`src/rtl/de0_hmsclock.sv`:
```
`default_nettype none
// ============================================================================
// Module   : de0_hmsclock
// Purpose  : HH:MM:SS clock for the DE0 board. A parametrised prescaler makes
//            a 1 Hz tick. Time runs in 24-hour or 12-hour (AM/PM) mode.
//            MODE/INC buttons drive a RUN -> SET_HOUR -> SET_MIN -> RUN
//            setting FSM. While a field is being set, it blinks.
// Ports    : CLK        - system clock, rising edge
//            nRST       - asynchronous active-low reset
//            nBTN_MODE  - mode button, active-low, debounced, async to CLK
//            nBTN_INC   - increment button, active-low, debounced, async
//            DISP_SEL   - in RUN: 0 = MM:SS, 1 = HH:MM
//            TICK       - one-cycle pulse at prescaler wrap
//            PM         - PM indicator
//            nSEG0..3   - active-low gfedcba digits, nSEG3 leftmost
// Revision : 1.0 - initial release
// ============================================================================
module de0_hmsclock #(
  parameter int CLK_HZ = 50_000_000,
  parameter int HOUR24 = 1
) (
  input  logic       CLK,
  input  logic       nRST,
  input  logic       nBTN_MODE,
  input  logic       nBTN_INC,
  input  logic       DISP_SEL,
  output logic       TICK,
  output logic       PM,
  output logic [6:0] nSEG0,
  output logic [6:0] nSEG1,
  output logic [6:0] nSEG2,
  output logic [6:0] nSEG3
);

  localparam int               CNT_W     = $clog2(CLK_HZ);
  localparam logic [CNT_W-1:0] CNT_LAST  = CNT_W'(CLK_HZ - 1);
  localparam logic [CNT_W-1:0] CNT_HALF  = CNT_W'(CLK_HZ / 2);
  localparam logic [6:0]       SEG_BLANK = 7'b111_1111;
  localparam logic [6:0]       SEG_ZERO  = 7'b100_0000;
  localparam logic [1:0]       HR_T_RST  = (HOUR24 != 0) ? 2'd0 : 2'd1;
  localparam logic [3:0]       HR_U_RST  = (HOUR24 != 0) ? 4'd0 : 4'd2;

  typedef enum logic [1:0] {
    RUN      = 2'd0,
    SET_HOUR = 2'd1,
    SET_MIN  = 2'd2
  } state_t;

  function automatic logic [6:0] seg7(input logic [3:0] d);
    case (d)
      4'd0:    seg7 = 7'b100_0000;
      4'd1:    seg7 = 7'b111_1001;
      4'd2:    seg7 = 7'b010_0100;
      4'd3:    seg7 = 7'b011_0000;
      4'd4:    seg7 = 7'b001_1001;
      4'd5:    seg7 = 7'b001_0010;
      4'd6:    seg7 = 7'b000_0010;
      4'd7:    seg7 = 7'b111_1000;
      4'd8:    seg7 = 7'b000_0000;
      4'd9:    seg7 = 7'b001_0000;
      default: seg7 = SEG_BLANK;
    endcase
  endfunction

  // Registers
  logic [CNT_W-1:0] cnt_q, cnt_d;
  state_t           state_q, state_d;
  logic [2:0]       mode_sync_q, mode_sync_d;   // [0],[1] synchronizer, [2] edge history
  logic [2:0]       inc_sync_q, inc_sync_d;
  logic [3:0]       sec_u_q, sec_u_d;
  logic [2:0]       sec_t_q, sec_t_d;
  logic [3:0]       min_u_q, min_u_d;
  logic [2:0]       min_t_q, min_t_d;
  logic [3:0]       hr_u_q, hr_u_d;
  logic [1:0]       hr_t_q, hr_t_d;
  logic             pm_q, pm_d;                 // AM/PM flag, 12-hour mode only
  logic [6:0]       seg0_q, seg0_d, seg1_q, seg1_d, seg2_q, seg2_d, seg3_q, seg3_d;

  // Combinational helpers
  logic       tick_w, blink_w, mode_press_w, inc_press_w;
  logic       sec_wrap_w, min_wrap_w, pm_flip_w;
  logic [3:0] hr_inc_u_w, min_inc_u_w, sec_inc_u_w;
  logic [1:0] hr_inc_t_w;
  logic [2:0] min_inc_t_w, sec_inc_t_w;
  logic [6:0] ht_w, hu_w, mt_w, mu_w, st_w, su_w;

  assign tick_w       = (cnt_q == CNT_LAST);
  assign blink_w      = (cnt_q >= CNT_HALF);
  assign mode_press_w = mode_sync_q[2] & ~mode_sync_q[1];
  assign inc_press_w  = inc_sync_q[2] & ~inc_sync_q[1];

  assign TICK  = tick_w;
  assign PM    = (HOUR24 != 0) ? ((hr_t_q == 2'd2) || (hr_t_q == 2'd1 && hr_u_q >= 4'd2))
                               : pm_q;
  assign nSEG0 = seg0_q;
  assign nSEG1 = seg1_q;
  assign nSEG2 = seg2_q;
  assign nSEG3 = seg3_q;

  // BCD increments of each field, shared by ticking and by button setting
  always_comb begin
    sec_wrap_w  = (sec_t_q == 3'd5) && (sec_u_q == 4'd9);
    sec_inc_u_w = (sec_u_q == 4'd9) ? 4'd0 : sec_u_q + 4'd1;
    sec_inc_t_w = (sec_u_q != 4'd9) ? sec_t_q : (sec_wrap_w ? 3'd0 : sec_t_q + 3'd1);

    min_wrap_w  = (min_t_q == 3'd5) && (min_u_q == 4'd9);
    min_inc_u_w = (min_u_q == 4'd9) ? 4'd0 : min_u_q + 4'd1;
    min_inc_t_w = (min_u_q != 4'd9) ? min_t_q : (min_wrap_w ? 3'd0 : min_t_q + 3'd1);

    hr_inc_t_w = hr_t_q;
    hr_inc_u_w = hr_u_q + 4'd1;
    pm_flip_w  = 1'b0;
    if (HOUR24 != 0) begin
      if (hr_t_q == 2'd2 && hr_u_q == 4'd3) begin
        hr_inc_t_w = 2'd0;
        hr_inc_u_w = 4'd0;
      end else if (hr_u_q == 4'd9) begin
        hr_inc_t_w = hr_t_q + 2'd1;
        hr_inc_u_w = 4'd0;
      end
    end else begin
      if (hr_t_q == 2'd1 && hr_u_q == 4'd2) begin
        hr_inc_t_w = 2'd0;
        hr_inc_u_w = 4'd1;
      end else if (hr_t_q == 2'd1 && hr_u_q == 4'd1) begin
        pm_flip_w = 1'b1;                 // 11 -> 12 crosses noon/midnight
      end else if (hr_u_q == 4'd9) begin
        hr_inc_t_w = 2'd1;
        hr_inc_u_w = 4'd0;
      end
    end
  end

  // FSM and time next-state
  always_comb begin
    state_d     = state_q;
    cnt_d       = tick_w ? '0 : cnt_q + CNT_W'(1);
    mode_sync_d = {mode_sync_q[1:0], nBTN_MODE};
    inc_sync_d  = {inc_sync_q[1:0], nBTN_INC};
    sec_u_d     = sec_u_q;
    sec_t_d     = sec_t_q;
    min_u_d     = min_u_q;
    min_t_d     = min_t_q;
    hr_u_d      = hr_u_q;
    hr_t_d      = hr_t_q;
    pm_d        = pm_q;

    // MODE has priority over INC and over a coincident tick
    if (mode_press_w) begin
      case (state_q)
        RUN:      state_d = SET_HOUR;
        SET_HOUR: state_d = SET_MIN;
        default: begin
          state_d = RUN;
          sec_u_d = 4'd0;
          sec_t_d = 3'd0;
          cnt_d   = '0;                   // restart the second on exit
        end
      endcase
    end else if (inc_press_w && state_q == SET_HOUR) begin
      hr_u_d = hr_inc_u_w;
      hr_t_d = hr_inc_t_w;
      pm_d   = pm_q ^ pm_flip_w;
    end else if (inc_press_w && state_q == SET_MIN) begin
      min_u_d = min_inc_u_w;
      min_t_d = min_inc_t_w;
    end else if (state_q == RUN && tick_w) begin
      sec_u_d = sec_inc_u_w;
      sec_t_d = sec_inc_t_w;
      if (sec_wrap_w) begin
        min_u_d = min_inc_u_w;
        min_t_d = min_inc_t_w;
        if (min_wrap_w) begin
          hr_u_d = hr_inc_u_w;
          hr_t_d = hr_inc_t_w;
          pm_d   = pm_q ^ pm_flip_w;
        end
      end
    end
  end

  // Display next-state
  always_comb begin
    ht_w = ((HOUR24 == 0) && (hr_t_q == 2'd0)) ? SEG_BLANK : seg7({2'b00, hr_t_q});
    hu_w = seg7(hr_u_q);
    mt_w = seg7({1'b0, min_t_q});
    mu_w = seg7(min_u_q);
    st_w = seg7({1'b0, sec_t_q});
    su_w = seg7(sec_u_q);
    if (state_q == SET_HOUR && blink_w) begin
      ht_w = SEG_BLANK;
      hu_w = SEG_BLANK;
    end
    if (state_q == SET_MIN && blink_w) begin
      mt_w = SEG_BLANK;
      mu_w = SEG_BLANK;
    end
    if (state_q == RUN && !DISP_SEL) begin
      seg3_d = mt_w;
      seg2_d = mu_w;
      seg1_d = st_w;
      seg0_d = su_w;
    end else begin
      seg3_d = ht_w;
      seg2_d = hu_w;
      seg1_d = mt_w;
      seg0_d = mu_w;
    end
  end

  always_ff @(posedge CLK or negedge nRST) begin
    if (!nRST) begin
      cnt_q       <= '0;
      state_q     <= RUN;
      mode_sync_q <= 3'b111;
      inc_sync_q  <= 3'b111;
      sec_u_q     <= 4'd0;
      sec_t_q     <= 3'd0;
      min_u_q     <= 4'd0;
      min_t_q     <= 3'd0;
      hr_u_q      <= HR_U_RST;
      hr_t_q      <= HR_T_RST;
      pm_q        <= 1'b0;
      seg0_q      <= SEG_ZERO;
      seg1_q      <= SEG_ZERO;
      seg2_q      <= SEG_ZERO;
      seg3_q      <= SEG_ZERO;
    end else begin
      cnt_q       <= cnt_d;
      state_q     <= state_d;
      mode_sync_q <= mode_sync_d;
      inc_sync_q  <= inc_sync_d;
      sec_u_q     <= sec_u_d;
      sec_t_q     <= sec_t_d;
      min_u_q     <= min_u_d;
      min_t_q     <= min_t_d;
      hr_u_q      <= hr_u_d;
      hr_t_q      <= hr_t_d;
      pm_q        <= pm_d;
      seg0_q      <= seg0_d;
      seg1_q      <= seg1_d;
      seg2_q      <= seg2_d;
      seg3_q      <= seg3_d;
    end
  end

endmodule
`default_nettype wire

```
`config.mk`:
```
export PLATFORM = ihp-sg13g2
export DESIGN_NAME = de0_hmsclock
export DESIGN_NICKNAME = d
export VERILOG_FILES = /design/src/rtl/de0_hmsclock.sv
export SDC_FILE = /design/constraint.sdc
export NUM_CORES = 1
export LEC_CHECK = 0
export BUFFER_PORTS_ARGS = -buffer_cell sg13g2_buf_2
export CORE_MARGIN = 35
export CORE_UTILIZATION = 54
export CTS_CLUSTER_DIAMETER = 40
export DETAILED_ROUTE_END_ITERATION = 10
export PLACE_DENSITY = 0.8
export SLEW_MARGIN = 40
export SYNTH_ARGS = -nofsm -noshare
export SYNTH_HDL_FRONTEND = slang
export SYNTH_SLANG_ARGS = --single-unit
```
`constraint.sdc`:
```
create_clock -name CLK -period 1.4 [get_ports CLK]
set_input_delay 0.28 -clock CLK [delete_from_list [all_inputs] [get_ports CLK]]
set_output_delay 0.28 -clock CLK [all_outputs]
set_load 0.05 [all_outputs]
```
==> flow_metrics.py, run 1 <==
metrics = {
    "status": {
        "status": "complete, but fails checks",
        "violations": "fanout limit, setup timing",
    },
    "timing": {
        "drv_fanout": 1,
        "finalSetupViolCount": 9,
        "setup_tns_ns": -0.5885,
        "hold_viol_final": 0,
        "fmax_mhz": 637.9,
        "relSlewSlack": 0.8740,
        "setup_ws_ns": -0.1677,
        "worst_pin_slew_ns": 0.3158,
        "final_min_period_over_clock_period": 1.120,
        "drv_slew": 0,
        "rsz0062_at_grt": "true",
        "period_minus_slack_ns": 1.568,
        "clock_skew_ns": 0.006117,
    },
    "worst_setup_path": {
        "critPathMaxStageDelay_ns": 0.18,
        "critical_path_arrival_ns": 1.29,
        "reg2reg_from": "cnt_q[23]$_DFF_PN0_",
        "rrSetupSlack_ns": -0.15,
        "reg2regPathDepth": 12,
        "cp-start-kind": "flip-flop",
        "critPathRequiredTime_ns": 1.12,
        "crit_family": "simple AND/OR/NAND/NOR gates",
        "path_cells": "nand4_1 > buf_2 > nor4_2 > nand4_1 > buf_2 > inv_4 > buf_16",
        "cp_max_fo": 2,
        "worstSetupPathType": "flip-flop to primary output",
        "endpoint_kind": "primary output",
        "crit_buf_inv": 4,
        "reg2reg_to": "sec_u_q[3]$_DFFE_PN0P_",
        "slowest_stage": "dfrbpq_1",
    },
    "placed_design": {
        "hpwl_mm": 12.19,
        "port_buffers": 34,
        "place.gp.congestion": 0.5173,
    },
    "floorplanning": {
        "ios": 35,
        "die_h_um": 192.4,
        "nWellTaps": 0,
        "dieArea_sq_um": 37020,
        "start_util": 0.5664,
        "coreArea_sq_um": 14290,
        "num_rows": 31,
        "die_w_um": 192.4,
    },
    "global_routing": {
        "grt_pass1_vias": 3851,
        "grt_pass1_wl_mm": 24.34,
        "track_usage": 0.05661,
        "antenna_found_initial": 0,
        "grt_max_degree": 17,
        "grt.overflow.total": 0,
    },
    "yosys": {
        "syn_avg_cell_area_sq_um": 15.87,
        "netlist_instances": 510,
        "syn-num-nets": 515,
        "synth.distinct_cells": 32,
        "synth_area_leaders": "dfrbpq_1, nor2_1, o21ai_1",
        "ys.warnings.count": 1,
        "syn-cell-area_sq_um": 8092,
        "synth_top_area_cell": "dfrbpq_1",
        "synth.yosys.seq_area_share": 0.4965,
        "yosysTopAreaCellShare": 0.4965,
        "ys_ff_latch": 82,
    },
    "power_and_ir_drop": {
        "leakage_uw": 0.3522,
        "p_per_area_nw_per_um2": 826.8,
        "p_total_uw": 7982,
        "vdd_drop_max_uv": 18310,
    },
    "run": {
        "drv_cap": 0,
    },
    "routing": {
        "wirelength_mm": 16.01,
        "via_per_inst": 6.381,
        "firstDrtPassIters": 4,
        "post_drt_wl_per_cell_um": 24.37,
        "vias": 4192,
        "drt_iter0_drc": 348,
        "drc_errors": 0,
        "ant_nets": 0,
    },
    "clock_network": {
        "clockBufferDepth": 2,
        "cts_tree": "built",
        "clock_latency_ns": 0.34,
        "cts_buffers": 17,
        "postCtsHoldBufs": 0,
        "h-tree-depth": 4,
        "path_clk_slew_ns": 0.03,
        "clock_sinks": 82,
        "cts_root_buffer": "buf_4",
    },
    "finish": {
        "n_fill_cell": 663,
        "nets": 650,
        "synthToLayoutAreaGrowth_pct": 19.30,
        "drive_gt1_frac": 0.1629,
        "antenna_cells": 0,
    },
    "min_path": {
        "hold_class": "primary input to flip-flop",
        "whs_path_depth": 2,
        "holdPathEnd": "mode_sync_q[0]$_DFF_PN1_",
        "hold_start": "nBTN_MODE",
    },
}
registers in the layout (all words and copies together), names as in the netlist:
| signal | flops |
|---|---|
| cnt_q | 26 |
| hr_t_q | 2 |
| hr_u_q | 4 |
| inc_sync_q | 3 |
| min_t_q | 3 |
| min_u_q | 4 |
| mode_sync_q | 3 |
| nSEG0 | 7 |
| nSEG1 | 7 |
| nSEG2 | 7 |
| nSEG3 | 7 |
| sec_t_q | 3 |
| sec_u_q | 4 |
| state_q | 2 |
cell families (layout without fill, tap and decap cells):
family	count (synthesis)	after routing	share of synthesized area
AOI/OAI and AO/OA	99	99	0.1230
xor gates and xnor gates	36	36	0.06458
buffers and inverters	71	218	0.06570
DFF	82	82	0.4965
muxes	8	8	0.01794
and+or+nand+nor	214	214	0.2323
where the power goes:
part | internal (uW) | switching (uW)
clock network | 892 | 626
logic | 771 | 1640
registers | 3920 | 128
cell type report:
cell class | instances | area (sq um) | share of cell area
Inverter | 28 | 157.9 | 0.01635
Timing Repair Buffer | 159 | 1344 | 0.1393
Multi-Input combinational cell | 357 | 3654 | 0.3785
Clock inverter | 14 | 76.20 | 0.007893
Sequential cell | 82 | 4030 | 0.4174
Clock buffer | 17 | 391.9 | 0.04059
synthesized netlist by cell type:
master and n:
nand3_1 23, inv_1 28, and4_1 2, nor2_1 71
buf_2 3, nand4_1 16, a22oi_1 24, or2_1 6
xnor2_1 21, dfrbpq_1 82, nand3b_1 2, buf_8 2
a21o_1 6, o21ai_1 40, and3_1 4, a221oi_1 6
or3_2 1, and2_1 12, xor2_1 15, nor3_1 15
or2_2 2, nor2b_1 13, or4_1 2, nor4_2 2
nand2b_1 8, mux2_1 8, buf_1 34, buf_4 4
nand2_1 29, or3_1 1, nor4_1 5, a21oi_1 23
cell usage in the layout (no fill, tap or decap), types with 8 or more instances in the layout:
cell type	netlist	routed
xor2_1	15	15
nand2_1	29	25
a21oi_1	23	20
and2_1	12	12
dfrbpq_1	82	75
buf_8	2	19
nor2b_1	13	12
xnor2_1	21	21
o21ai_1	40	40
buf_1	34	101
nor3_1	15	13
buf_2	3	53
nor2_1	71	68
nand3_1	23	23
nand4_1	16	16
inv_1	28	41
mux2_1	8	8
a22oi_1	24	24
metal layers:
metal,routed length [um],part of all wire,vias up,GRT usage
Metal4,1162,0.073,4,0.006406
Metal1,-,-,2086,-
Metal3,6596,0.41,175,0.08134
Metal5,7,0.00044,-,0
Metal2,8242,0.51,1927,0.1463
worst max-delay path by stage:
stage | cells after the start | slack [ns] | endpoint | startpoint
after floorplan | 7 | -0.02 | min_t_q[2]$_DFFE_PN0P_ | cnt_q[0]$_DFF_PN0_
after global placement | 8 | 0.03 | hr_t_q[0]$_DFFE_PN0P_ | cnt_q[9]$_DFF_PN0_
after detailed placement | 8 | -0.04 | sec_u_q[1]$_DFFE_PN0P_ | cnt_q[13]$_DFF_PN0_
after CTS | 6 | -0.17 | TICK | cnt_q[0]$_DFF_PN0_
after global routing | 7 | -0.27 | TICK | cnt_q[23]$_DFF_PN0_
final | 7 | -0.17 | TICK | cnt_q[23]$_DFF_PN0_
what timing repair did:
action                                  in CTS  in global routing
setup buffers                               19                 18
gates resized for setup                     12                 33
pin swaps                                   13                 26
endpoints found under the setup margin       6                 43
stage by stage:
step           hold WS, ns  setup slack, ns  cells  cell area, sq um    util
3_5_place_dp        0.1855         -0.03599    599              8791  0.6153
5_1_grt           0.009465          -0.2732    657              9654  0.6758
4_1_cts            0.02670          -0.1684    646              9453  0.6617
3_3_place_gp        0.1847          0.02862    598              8784  0.6148
6_report           0.04273          -0.1677    657              9654  0.6758
2_1_floorplan       0.1836         -0.02255    510              8105       -
No activity file was read; power rests on OpenSTA's default activity.
==> run 2: changes to the inputs <==
--- a/config.mk
+++ b/config.mk
@@ -11,6 +11,7 @@
 export CTS_CLUSTER_DIAMETER = 40
 export DETAILED_ROUTE_END_ITERATION = 10
 export PLACE_DENSITY = 0.8
+export SKIP_LAST_GASP = 1
 export SLEW_MARGIN = 40
 export SYNTH_ARGS = -nofsm -noshare
 export SYNTH_HDL_FRONTEND = slang
==> run 2 against run 1 <==
Compared with the run above: the flow still finishes with violations (fanout limit, setup timing); first-iteration DRC count decreased by 1.7%; cell area shrank 0.39%; core utilization is 0.27 points lower; fmax decreased by 0.27%; non-clock buffer count down 1; clock skew up 0.00059 ns; sequential power about the same; critical path type unchanged; via count down 0.88%; count of clock-buffer cells in the layout is the same; setup slack got worse by 0.0043 ns.
==> flow_metrics.py, run 2 (same netlist as run 1, synthesis figures left out) <==
metrics = {
    "timing": {
        "drv_slew": 0,
        "drv_fanout": 1,
        "final_min_period_over_clock_period": 1.123,
        "worst_pin_slew_ns": 0.3058,
        "period_minus_slack_ns": 1.572,
        "setup_ws_ns": -0.1720,
        "hold_viol_final": 0,
        "clock_skew_ns": 0.006708,
        "finalSetupViolCount": 8,
        "relSlewSlack": 0.8780,
        "rsz0062_at_grt": "true",
        "fmax_mhz": 636.1,
    },
    "clock_network": {
        "path_clk_slew_ns": 0.03,
        "clock_sinks": 82,
        "cts_buffers": 17,
        "clock_latency_ns": 0.34,
        "clockBufferDepth": 2,
        "h-tree-depth": 4,
        "cts_root_buffer": "buf_4",
        "cts_tree": "built",
    },
    "floorplanning": {
        "die_w_um": 192.4,
        "ios": 35,
        "die_h_um": 192.4,
        "coreArea_sq_um": 14290,
        "dieArea_sq_um": 37020,
        "num_rows": 31,
        "nWellTaps": 0,
        "start_util": 0.5664,
    },
    "worst_setup_path": {
        "reg2regPathDepth": 12,
        "critical_path_arrival_ns": 1.29,
        "reg2reg_from": "cnt_q[23]$_DFF_PN0_",
        "cp_max_fo": 2,
        "worstSetupEndpoint": "TICK",
        "worstSetupPathType": "flip-flop to primary output",
        "reg2reg_to": "sec_u_q[3]$_DFFE_PN0P_",
        "slowest_stage": "dfrbpq_1",
        "critPathMaxStageDelay_ns": 0.18,
        "crit_start": "cnt_q[23]$_DFF_PN0_",
        "cp-start-kind": "flip-flop",
        "rrSetupSlack_ns": -0.16,
        "endpoint_kind": "primary output",
        "path_cells": "nand4_1 > buf_2 > nor4_2 > nand4_1 > buf_2 > inv_4 > buf_16",
        "critPathRequiredTime_ns": 1.12,
    },
    "routing": {
        "firstDrtPassIters": 5,
        "vias": 4155,
        "drc_errors": 0,
        "wirelength_mm": 15.89,
        "post_drt_wl_per_cell_um": 24.22,
        "drt_iter0_drc": 342,
        "ant_nets": 0,
        "via_per_inst": 6.334,
    },
    "global_routing": {
        "grt.overflow.total": 0,
        "grt_pass1_wl_mm": 24.29,
        "grt_pass1_vias": 3853,
        "track_usage": 0.05653,
        "antenna_found_initial": 0,
        "grt_max_degree": 17,
    },
    "placed_design": {
        "hpwl_mm": 12.19,
        "port_buffers": 34,
        "place.gp.congestion": 0.5173,
        "dpl_cell_area_sq_um": 8791,
    },
    "power_and_ir_drop": {
        "p_clk_frac": 0.190,
        "p_total_uw": 7974,
        "comb_power_share": 0.302,
        "switchingPower_uw": 2387,
        "power_frac_seq": 0.508,
        "vdd_drop_max_uv": 18400,
        "swShare": 0.2994,
        "leakage_uw": 0.3533,
        "power.internal_uw": 5586,
        "p_per_area_nw_per_um2": 829.2,
    },
    "min_path": {
        "hold_class": "primary input to flip-flop",
    },
    "status": {
        "status": "complete, but fails checks",
        "violations": "fanout limit, setup timing",
    },
    "run": {
        "drv_cap": 0,
    },
    "finish": {
        "drive_gt1_frac": 0.1479,
        "mostFrequentLayoutCells": "buf_1, dfrbpq_1, nor2_1, buf_2, inv_1",
        "nets": 649,
        "antenna_cells": 0,
        "fin_area_sq_um": 9616,
        "n_fill_cell": 668,
        "top_register": "cnt_q",
        "synthToLayoutAreaGrowth_pct": 18.83,
        "final_common_cell": "buf_1",
        "largest_register_ff_count": 26,
    },
}
[run 2: what timing repair did]
| item | in CTS | in global routing |
|---|---|---|
| hold buffers | 0 | 0 |
| setup buffers | 19 | 17 |
| pin swaps | 10 | 24 |
| gates resized for setup | 7 | 28 |
| setup endpoints to repair | 6 | 43 |
[run 2: critical path, delay by kind of cell, from the launching register on]
kind / cells / cell delay [ns]
buffers and inverters: 4 / 0.37
flip-flops: 1 / 0.18
AND/OR/NAND/NOR: 3 / 0.41
[run 2: worst min-delay path by stage]
stage | start | to | cells after the start
2_1_floorplan | inc_sync_q[0]$_DFF_PN1_ | inc_sync_q[1]$_DFF_PN1_ | 0
3_3_place_gp | mode_sync_q[0]$_DFF_PN1_ | mode_sync_q[1]$_DFF_PN1_ | 0
3_5_place_dp | mode_sync_q[0]$_DFF_PN1_ | mode_sync_q[1]$_DFF_PN1_ | 0
4_1_cts | nBTN_MODE | mode_sync_q[0]$_DFF_PN1_ | 2
5_1_grt | nBTN_INC | inc_sync_q[0]$_DFF_PN1_ | 2
6_report | nBTN_MODE | mode_sync_q[0]$_DFF_PN1_ | 2
[run 2: power groups by stage]
stage	logic (uW)	clock network [uW]	registers (uW)
6_report	2400	1520	4050
3_5_place_dp	2360	0	4090
2_1_floorplan	1140	0	4530
5_1_grt	2610	1640	4080
4_1_cts	2380	1550	4060
3_3_place_gp	2300	0	4080
[run 2: per-layer routing]
layer,vias up,track usage,wire length (um)
Metal5,-,0,19
Metal4,6,0.006406,1197
Metal2,1895,0.1458,8141
Metal3,167,0.08144,6530
Metal1,2087,-,-
[run 2: area by class of cell]
class                           count  area [sq um]  area share
Timing Repair Buffer              158          1334      0.1387
Multi-Input combinational cell    357          3631      0.3775
Sequential cell                    82          4026      0.4187
Clock inverter                     14         76.20    0.007925
Inverter                           28         157.9     0.01642
Clock buffer                       17         391.9     0.04075
[run 2: per-stage QoR]
stage / hold WS [ns] / setup TNS [ns] / worst slack [ns] / utilization / std cells
global placement: 0.1847 / 0 / 0.02862 / 0.6148 / 598
floorplan: 0.1836 / -0.05380 / -0.02255 / - / 510
CTS: 0.02670 / -0.8424 / -0.1686 / 0.6608 / 646
detailed placement: 0.1855 / -0.04382 / -0.03599 / 0.6153 / 599
finish: 0.04265 / -0.5186 / -0.1720 / 0.6731 / 656
global route: 0.009465 / -2.280 / -0.2732 / 0.6731 / 656
